### src/rtl/rgb_to_ycbcr_planar.sv
// RGB -> planar YCbCr front end: streams Y per pixel, buffers Cb/Cr and drains them after the luma plane.
// Optional tlast framing check enabled by defining CSC_TLAST_CHECK_EN.
module rgb_to_ycbcr_planar #(
  parameter int PIXELS = 256
) (
  input  logic        aclk,
  input  logic        aresetn,
  input  logic [23:0] s_axis_tdata,
  input  logic        s_axis_tvalid,
  output logic        s_axis_tready,
  input  logic        s_axis_tlast,
  output logic [7:0]  m_axis_tdata,
  output logic        m_axis_tvalid,
  input  logic        m_axis_tready,
  output logic        m_axis_tlast,
  output logic        frame_err
);

  localparam int AW = (PIXELS > 1) ? $clog2(PIXELS) : 1;
  localparam logic [AW-1:0] LAST_IDX = AW'(PIXELS - 1);

  typedef enum logic [1:0] {LUMA, CB, CR} state_t;

  state_t        state, state_nxt;
  logic [AW-1:0] pix_cnt, rd_cnt;
  logic [7:0]    cb_buf [PIXELS];
  logic [7:0]    cr_buf [PIXELS];
  logic          load, accept;

  logic signed [17:0] r_s, g_s, b_s;
  logic signed [17:0] y_sum, cb_sum, cr_sum;
  logic [7:0]         y_val, cb_val, cr_val;

  function automatic logic [7:0] clamp8(input logic signed [17:0] v);
    if (v < 18'sd0)
      clamp8 = 8'd0;
    else if (v > 18'sd255)
      clamp8 = 8'd255;
    else
      clamp8 = v[7:0];
  endfunction

  assign r_s = $signed({10'd0, s_axis_tdata[23:16]});
  assign g_s = $signed({10'd0, s_axis_tdata[15:8]});
  assign b_s = $signed({10'd0, s_axis_tdata[7:0]});

  assign y_sum  = (18'sd77 * r_s + 18'sd150 * g_s + 18'sd29 * b_s + 18'sd128) >>> 8;
  assign cb_sum = ((-18'sd43 * r_s - 18'sd85 * g_s + 18'sd128 * b_s + 18'sd128) >>> 8) + 18'sd128;
  assign cr_sum = ((18'sd128 * r_s - 18'sd107 * g_s - 18'sd21 * b_s + 18'sd128) >>> 8) + 18'sd128;

  assign y_val  = clamp8(y_sum);
  assign cb_val = clamp8(cb_sum);
  assign cr_val = clamp8(cr_sum);

  always_ff @(posedge aclk) begin
    if (!aresetn)
      state <= LUMA;
    else
      state <= state_nxt;
  end

  // Input is only taken while the output register can accept the matching Y byte.
  always_comb begin
    state_nxt     = state;
    load          = !m_axis_tvalid || m_axis_tready;
    s_axis_tready = 1'b0;
    accept        = 1'b0;
    case (state)
      LUMA: begin
        s_axis_tready = load && aresetn;
        accept        = s_axis_tvalid && load && aresetn;
        if (accept && pix_cnt == LAST_IDX)
          state_nxt = CB;
      end
      CB: begin
        if (load && rd_cnt == LAST_IDX)
          state_nxt = CR;
      end
      CR: begin
        if (load && rd_cnt == LAST_IDX)
          state_nxt = LUMA;
      end
      default: state_nxt = LUMA;
    endcase
  end

  always_ff @(posedge aclk) begin
    if (!aresetn) begin
      m_axis_tvalid <= 1'b0;
      m_axis_tdata  <= 8'd0;
      m_axis_tlast  <= 1'b0;
      pix_cnt       <= '0;
      rd_cnt        <= '0;
    end else begin
      case (state)
        LUMA: begin
          if (load) begin
            m_axis_tvalid <= accept;
            if (accept) begin
              m_axis_tdata <= y_val;
              m_axis_tlast <= 1'b0;
            end
          end
          if (accept) begin
            if (pix_cnt == LAST_IDX) begin
              pix_cnt <= '0;
              rd_cnt  <= '0;
            end else begin
              pix_cnt <= pix_cnt + 1'b1;
            end
          end
        end
        CB: begin
          if (load) begin
            m_axis_tvalid <= 1'b1;
            m_axis_tdata  <= cb_buf[rd_cnt];
            m_axis_tlast  <= 1'b0;
            rd_cnt        <= (rd_cnt == LAST_IDX) ? '0 : rd_cnt + 1'b1;
          end
        end
        CR: begin
          if (load) begin
            m_axis_tvalid <= 1'b1;
            m_axis_tdata  <= cr_buf[rd_cnt];
            m_axis_tlast  <= (rd_cnt == LAST_IDX);
            if (rd_cnt == LAST_IDX) begin
              rd_cnt  <= '0;
              pix_cnt <= '0;
            end else begin
              rd_cnt <= rd_cnt + 1'b1;
            end
          end
        end
        default: ;
      endcase
    end
  end

  // Chroma storage needs no reset: every entry is rewritten before it is drained.
  always_ff @(posedge aclk) begin
    if (accept) begin
      cb_buf[pix_cnt] <= cb_val;
      cr_buf[pix_cnt] <= cr_val;
    end
  end

`ifdef CSC_TLAST_CHECK_EN
  always_ff @(posedge aclk) begin
    if (!aresetn)
      frame_err <= 1'b0;
    else if (accept && (s_axis_tlast != (pix_cnt == LAST_IDX)))
      frame_err <= 1'b1;
  end
`else
  logic unused_tlast;
  assign unused_tlast = s_axis_tlast;
  assign frame_err    = 1'b0;
`endif

endmodule

### config.mk
export PLATFORM = ihp-sg13g2
export DESIGN_NAME = rgb_to_ycbcr_planar
export DESIGN_NICKNAME = d
export VERILOG_FILES = /design/src/rtl/rgb_to_ycbcr_planar.sv
export SDC_FILE = /design/constraint.sdc
export NUM_CORES = 2
export LEC_CHECK = 0
export ABC_CLOCK_PERIOD_IN_PS = 5350
export BUFFER_PORTS_ARGS = -buffer_cell sg13g2_buf_4
export CAP_MARGIN = 20
export CORE_MARGIN = 18
export CORE_UTILIZATION = 41
export DETAILED_ROUTE_END_ITERATION = 7
export GPL_TIMING_DRIVEN = 0
export PLACE_DENSITY_LB_ADDON = 0.1
export SLEW_MARGIN = 20
export SYNTH_ARGS = -nofsm -noshare
export SYNTH_HDL_FRONTEND = slang
export SYNTH_SLANG_ARGS = --single-unit
### constraint.sdc
create_clock -name aclk -period 5.35 [get_ports aclk]
set_clock_uncertainty 0.05 [all_clocks]
set_input_delay 0.535 -clock aclk [delete_from_list [all_inputs] [get_ports aclk]]
set_output_delay 0.535 -clock aclk [all_outputs]
set_load 0.03 [all_outputs]
# Yosys cells after proc, flatten, opt, wreduce, memory -nomap -nowiden

Memories as Yosys holds them, arrays and structs flattened. A register that Yosys moved wholly into a read port is not among the register bits.
Index checks and enable logic that the tools add are counted.

Flip-flop bits (word level): 28
Bits in writable memories: 4096
Input port bits: 29
Output and inout bits: 12
Word-level logic and storage cells: 106
Memories: 2

Add/subtract/negate cells: 13
Multiply operators: 7
$lt $le $gt $ge: 6
Equal/unequal tests: 14
Multiplexer cells: 41
Reduce and logical (&&, ||, !) cells: 17

Memory list:

| name   | words | bits a word | rd ports | clocked after Yosys merged registers in | write ports | RTL line | source |
|---|---|---|---|---|---|---|---|
| cb_buf | 256   | 8           | 1        | 1                                       | 1           | 26       | `logic [7:0] cb_buf [PIXELS];` |
| cr_buf | 256   | 8           | 1        | 1                                       | 1           | 27       | `logic [7:0] cr_buf [PIXELS];` |

Operators with widths:

| kind                                                            | number |
|---|---|
| 2-to-1 mux 8 bit                                                | 22 |
| multiplier 7 x 8 -> 15 bit (first input constant)               | 4 |
| adder 18 x 9 -> 18 bit (second input constant)                  | 2 |
| case mux 8 bit (2 select lines)                                 | 2 |
| multiplier 5 x 8 -> 13 bit (first input constant)               | 2 |
| case mux 8 bit (3 select lines)                                 | 1 |
| adder 10 x 9 -> 11 bit (second input constant)                  | 2 |
| greater-than comparator 11 x 9 -> 1 bit (second input constant) | 2 |
| less-than comparator 11 x 1 -> 1 bit (second input constant)    | 2 |
| adder 17 x 13 -> 18 bit                                         | 1 |
| adder 17 x 16 -> 18 bit                                         | 1 |
| adder 17 x 9 -> 18 bit (second input constant)                  | 1 |
| != test 2 bit (second input constant)                           | 9 |
| adder 15 x 16 -> 17 bit                                         | 1 |
| subtractor 16 x 14 -> 17 bit                                    | 1 |
| subtractor 16 x 16 -> 17 bit                                    | 1 |
| adder 8 x 1 -> 8 bit (second input constant)                    | 2 |
| equality test 8 bit (second input constant)                     | 2 |
| multiplier 7 x 9 -> 16 bit (first input constant)               | 1 |
| subtractor 15 x 15 -> 16 bit                                    | 1 |
| greater-than comparator 10 x 9 -> 1 bit (second input constant) | 1 |
| less-than comparator 10 x 1 -> 1 bit (second input constant)    | 1 |
| 2-to-1 mux 1 bit                                                | 10 |
| AND reduction 4 bit                                             | 2 |
| 16 further kinds                                                | 24 |

# Depth between registers and ports, before layout

Depth after elaboration: 10
Mapped depth: 35
Depth with buffers taken out: 20

# Worst setup path before layout

No wires, ideal clock.

Path kind: input -> register
Start: in s_axis_tdata[8]
End: mem cb_buf[165][5]
Setup time: 0.118 ns
Arrival time: 4.025 ns
Required time: 5.182 ns
Setup slack: 1.157 ns
Stages on the path: 33
Buffers on the path: 14
Path through: buf_4 -> or2_1 -> buf_2 -> buf_8 -> nand3_1 -> buf_1 -> a21o_1 -> and4_1 -> buf_4 -> a22oi_1 -> buf_4 -> or4_1 -> buf_8 -> a221oi_1 -> buf_4 -> or3_1 -> nand3_1 -> buf_4 -> xnor2_1 -> xor2_1 -> xnor2_1 -> or2_1 -> buf_8 -> and2_2 -> buf_8 -> nor2_2 -> o21ai_1 -> nand4_1 -> a221oi_1 -> buf_8 -> buf_16 -> buf_16 -> mux2_1

Cells in the longest elaborated chain, start to end: 8
Elaborated cells on any way between the ends: 9
Those cells by class: add/sub (4); mul (1); order compare (2); mux (2)

Ends and longest elaborated chain:

| element                                 | RTL line | source |
|---|---|---|
| start, declared                         | 8        | `input logic [23:0] s_axis_tdata,` |
| multiplier 7 x 8 -> 15 bit *            | 48       | `assign cb_sum = ((-18'sd43 * r_s - 18'sd85 * g_s + 18'sd128 * b_s + 18'sd128) >>> 8) + 18'sd128;` |
| subtractor 16 x 16 -> 17 bit *          | 48       |  |
| adder 17 x 16 -> 18 bit *               | 48       |  |
| adder 18 x 9 -> 18 bit *                | 48       |  |
| adder 10 x 9 -> 11 bit *                | 48       |  |
| greater-than comparator 11 x 9 -> 1 bit | 37       | `else if (v > 18'sd255)` |
| 2-to-1 mux 8 bit                        | 37       |  |
| 2-to-1 mux 8 bit *                      | 35       | `if (v < 18'sd0)` |
| end, declared                           | 26       |  |

Every way passes the cells marked *; elsewhere a longest branch is shown, timed or not.

==> flow_summary_export.csv <==
group,metric,value,unit
status,outcome,"complete, but fails checks",
status,violations,"max-fanout violations, negative setup slack",
synth,synth_comb_area_leader,"multiplexers",
cts,cts_tree,"done",
route,firstDrtPassIters,5,
route,drc,0,
worst_hold_path,hold_path_class,"register to register",
die,num_rows,250,
route,metal3_length,736800,um
cts,cts-root-buf,"buf_16",
sta,setup_slack,-362.2,ps
grt,grt_pass1_wl,2016000,um
cts,cts_made_buffers,714,
place,port_buffers,14,
route,drt_iter0_drc,23030,
setup_path,reg2reg_slack,-360,ps
setup_path,path_delay_family,"buffers and inverters",
route,top_layer,"Metal5",
job,drv_cap,0,
sta,whs,228.0,ps
layout,final_cell_mix,"nand2_1, o21ai_1, tiehi",
grt,grtUsageTotal,20.77,%
layout,layout_commonest_cell,"nand2_1",
sta,setup_viol,36,
setup_path,crit_chain,"buf_1, buf_4, buf_4, buf_4, buf_8, buf_1, buf_4, buf_4, buf_1, buf_1, mux4_1, mux4_1, mux2_2, nand2_1, o21ai_1, mux4_1, a221oi_1, o21ai_1, nor2b_1",
route,routedWlPerCell,64.27,um
grt,grt_max_degree,17,
synth,synth_mux_area_share,15.21,%
sta,slew_headroom,57.78,%
power_and_ir_drop,p_leak,30560,nW
die,core_area,0.8963,sq mm
synth,synth_area_per_cell,20.04,sq um
power_and_ir_drop,p_int,77.49,mW
place,dp.cells,24450,
power_and_ir_drop,clkPwrFrac,23.9,%
sta,post-route-min-period,5712,ps
synth,ys_ff_latch,4132,
setup_path,required,5780,ps
setup_path,path_class,"register to register",
sta,finalCritPeriodShare,106.8,%
cts,htree_levels,7,
synth,netlist_area,0.3691,sq mm
synth,yosysUniqueCellTypes,41,
synth,yosys_warnings,1,
sta,hold_viol,0,
layout,drive_gt1_share,8.277,%
synth,synth_xor_area_share,1.164,%
route,routed_via_density,7.150,
synth,yosys.area_share.simple,11.02,%
power_and_ir_drop,p_seq_share,33.7,%
route,drtAntennaViolNets,0,
die,die-width,984.9,um
place,place_congestion,0.5913,
layout,fin_cells,25280,
layout,fillCellCount,49220,
grt,grt_pass1_vias,163300,
route,vias,180700,
setup_path,critPathMaxStageDelay,790,ps
setup_path,path_max_fanout,8,
power_and_ir_drop,power.density,277.5,mW/mm^2
grt,antenna_found_initial,91,
route,drt-metal2-wl,635600,um
power_and_ir_drop,power_frac_comb,42.3,%
sta,rsz0062_at_grt,"true",
die,dieHeight,984.9,um
layout,postLayoutCoreUtil,50.65,%
route,dr_wl_metal4,205400,um
power_and_ir_drop,peakVddDrop,39.65,mV
setup_path,crit_path_end_kind,"register",
sta,maxSlewViolCount,0,
sta,drv_fanout,12,
die,num_io_pins,41,
place,dp_hpwl,1358000,um
layout,syn2layout_area_growth,22.99,%
layout,design_area,0.4540,sq mm
cts,cts.sinks,4132,
power_and_ir_drop,power.total,126.0,mW
setup_path,startpoint_type,"register",
die,die_area,0.9699,sq mm
cts,clockBufferDepth,5,
die,taps,0,
route,routed_wl,1625000,um
setup_path,crit_top_cell,"buf_4",
power_and_ir_drop,switching_share,38.46,%
layout,nets,25220,
setup_path,critical_path.n_buffers_inverters,10,
synth,ys_seq_area_share,54.84,%
setup_path,worstPathArrival,6140,ps
synth,synthCells,18420,
place,dpl_cell_area,0.4164,sq mm
cts,clkTransAtPathRegs,20,ps
setup_path,slowest_stage,"buf_1",
sta,max_freq,175.1,MHz
power_and_ir_drop,p_sw,48.45,mW
cts,clk_latency,650,ps
grt,grt_overflow,0,
synth,synth_compound_area_share,11.49,%
die,start_util,41.18,%
sta,tightest_slew,1059,ps
Yosys cell counts:
library cell,count,area (sq um)
or2_1,39,353.8
or3_1,21,266.7
nor2_1,400,2903
buf_1,1695,12300
and2_1,78,707.6
nor3_1,73,662.3
a22oi_1,66,716.0
a221oi_1,65,943.5
nand3_1,97,880.0
inv_4,1,10.89
a21o_1,69,876.4
o21ai_1,4144,37590
nand4_1,33,359.3
xnor2_1,235,3411
nand3b_1,12,152.4
mux4_1,1304,49690
nor2b_1,72,653.2
or4_1,11,159.7
buf_16,31,1406
nor2_2,5,54.43
nor3_2,6,97.98
a21oi_1,246,2232
nand2_2,3,32.66
buf_8,147,3467
nor4_1,32,348.4
nand2b_1,80,725.8
and4_1,19,275.8
tiehi,1,7.258
dfrbpq_1,4132,202400
buf_4,307,4456
inv_2,2,14.52
mux2_1,356,6459
buf_2,132,1198
inv_1,58,315.7
a21oi_2,4,58.06
and3_1,25,317.5
nand2_1,4355,31610
tielo,1,7.258
nor4_2,4,87.09
xor2_1,61,885.4
and2_2,2,21.77
through the flow:
stage	TNS, ps	setup slack [ps]
final	-2555	-362.2
after global placement	-483810	-4708
after detailed placement	-3202480	-5923
after floorplan	0	1157
after CTS	-247.8	-155.0
after global routing	-168.0	-87.13
power by group through the flow:
stage                     Sequential [mW]  Combinational (mW)  Clock [mW]
final                                42.5                53.3        30.2
after global routing                 42.5                54.7        30.9
after CTS                            42.5                51.0        29.7
after detailed placement             42.8                50.4           0
after global placement               42.8                44.6           0
after floorplan                      42.8                25.1           0
registers in the layout, summed over array words and instances (netlist names), named ones only:
signal and count:
cb_buf 2048, cr_buf 2048, m_axis_tdata 8, pix_cnt 8, rd_cnt 8, state 2
m_axis_tlast 1, m_axis_tvalid 1
cell type report:
type	instances	area [sq um]	area share [%]
diodes	89	484.4	0.1067
plain buffers	2288	24760	5.453
clock buffers	719	32610	7.184
clock inverters	1	10.89	0.002398
inverters	61	348.4	0.07673
multi-input cells	11920	143600	31.64
flip-flops and latches	4132	202400	44.59
tie cells	4133	30000	6.607
repair buffers	1939	19700	4.340
worst reg2reg max path: stages (launching register included):
cell and delay [ps]:
dfrbpq_1 170, buf_1 100, buf_4 260, buf_4 260, buf_4 220, buf_8 150, buf_1 140, buf_4 240
buf_4 310, buf_1 550, buf_1 790, mux4_1 280, mux4_1 340, mux2_2 230, nand2_1 60, o21ai_1 100
mux4_1 340, a221oi_1 790, o21ai_1 130, nor2b_1 110
cells by family after synthesis:
| kind of cell | Yosys count |
|---|---|
| flops | 4132 |
| other cells | 2 |
| compound gates | 4594 |
| xor+xnor | 296 |
| mux | 1660 |
| simple gates | 5367 |
| buf+inv | 2373 |
repair_timing:
item | in CTS | in global routing
resized for setup | 772 | 169
pin swaps | 29 | 38
setup endpoints to repair | 1293 | 955
setup buffers | 32 | 39
hold buffers | 3 | 1
hold endpoints to repair | 6 | 1
layer usage:
| metal | up-vias | global-route usage (%) |
|---|---|---|
| Metal1 | 78290 | - |
| Metal2 | 88750 | 41.88 |
| Metal3 | 12250 | 34.86 |
| Metal4 | 1454 | 5.528 |
| Metal5 | - | 1.634 |
path summary, 6_finish.rpt:
check / startpoint / endpoint / cells after the start
worst min register to register: cr_buf[40][4] / cr_buf[40][4] / 2
worst min-delay path: cr_buf[40][4] / cr_buf[40][4] / 2
worst max-delay path: register / m_axis_tdata[5] / 19
worst max register to register: register / m_axis_tdata[5] / 19
Note: power is estimated with default switching activity, not from simulation.
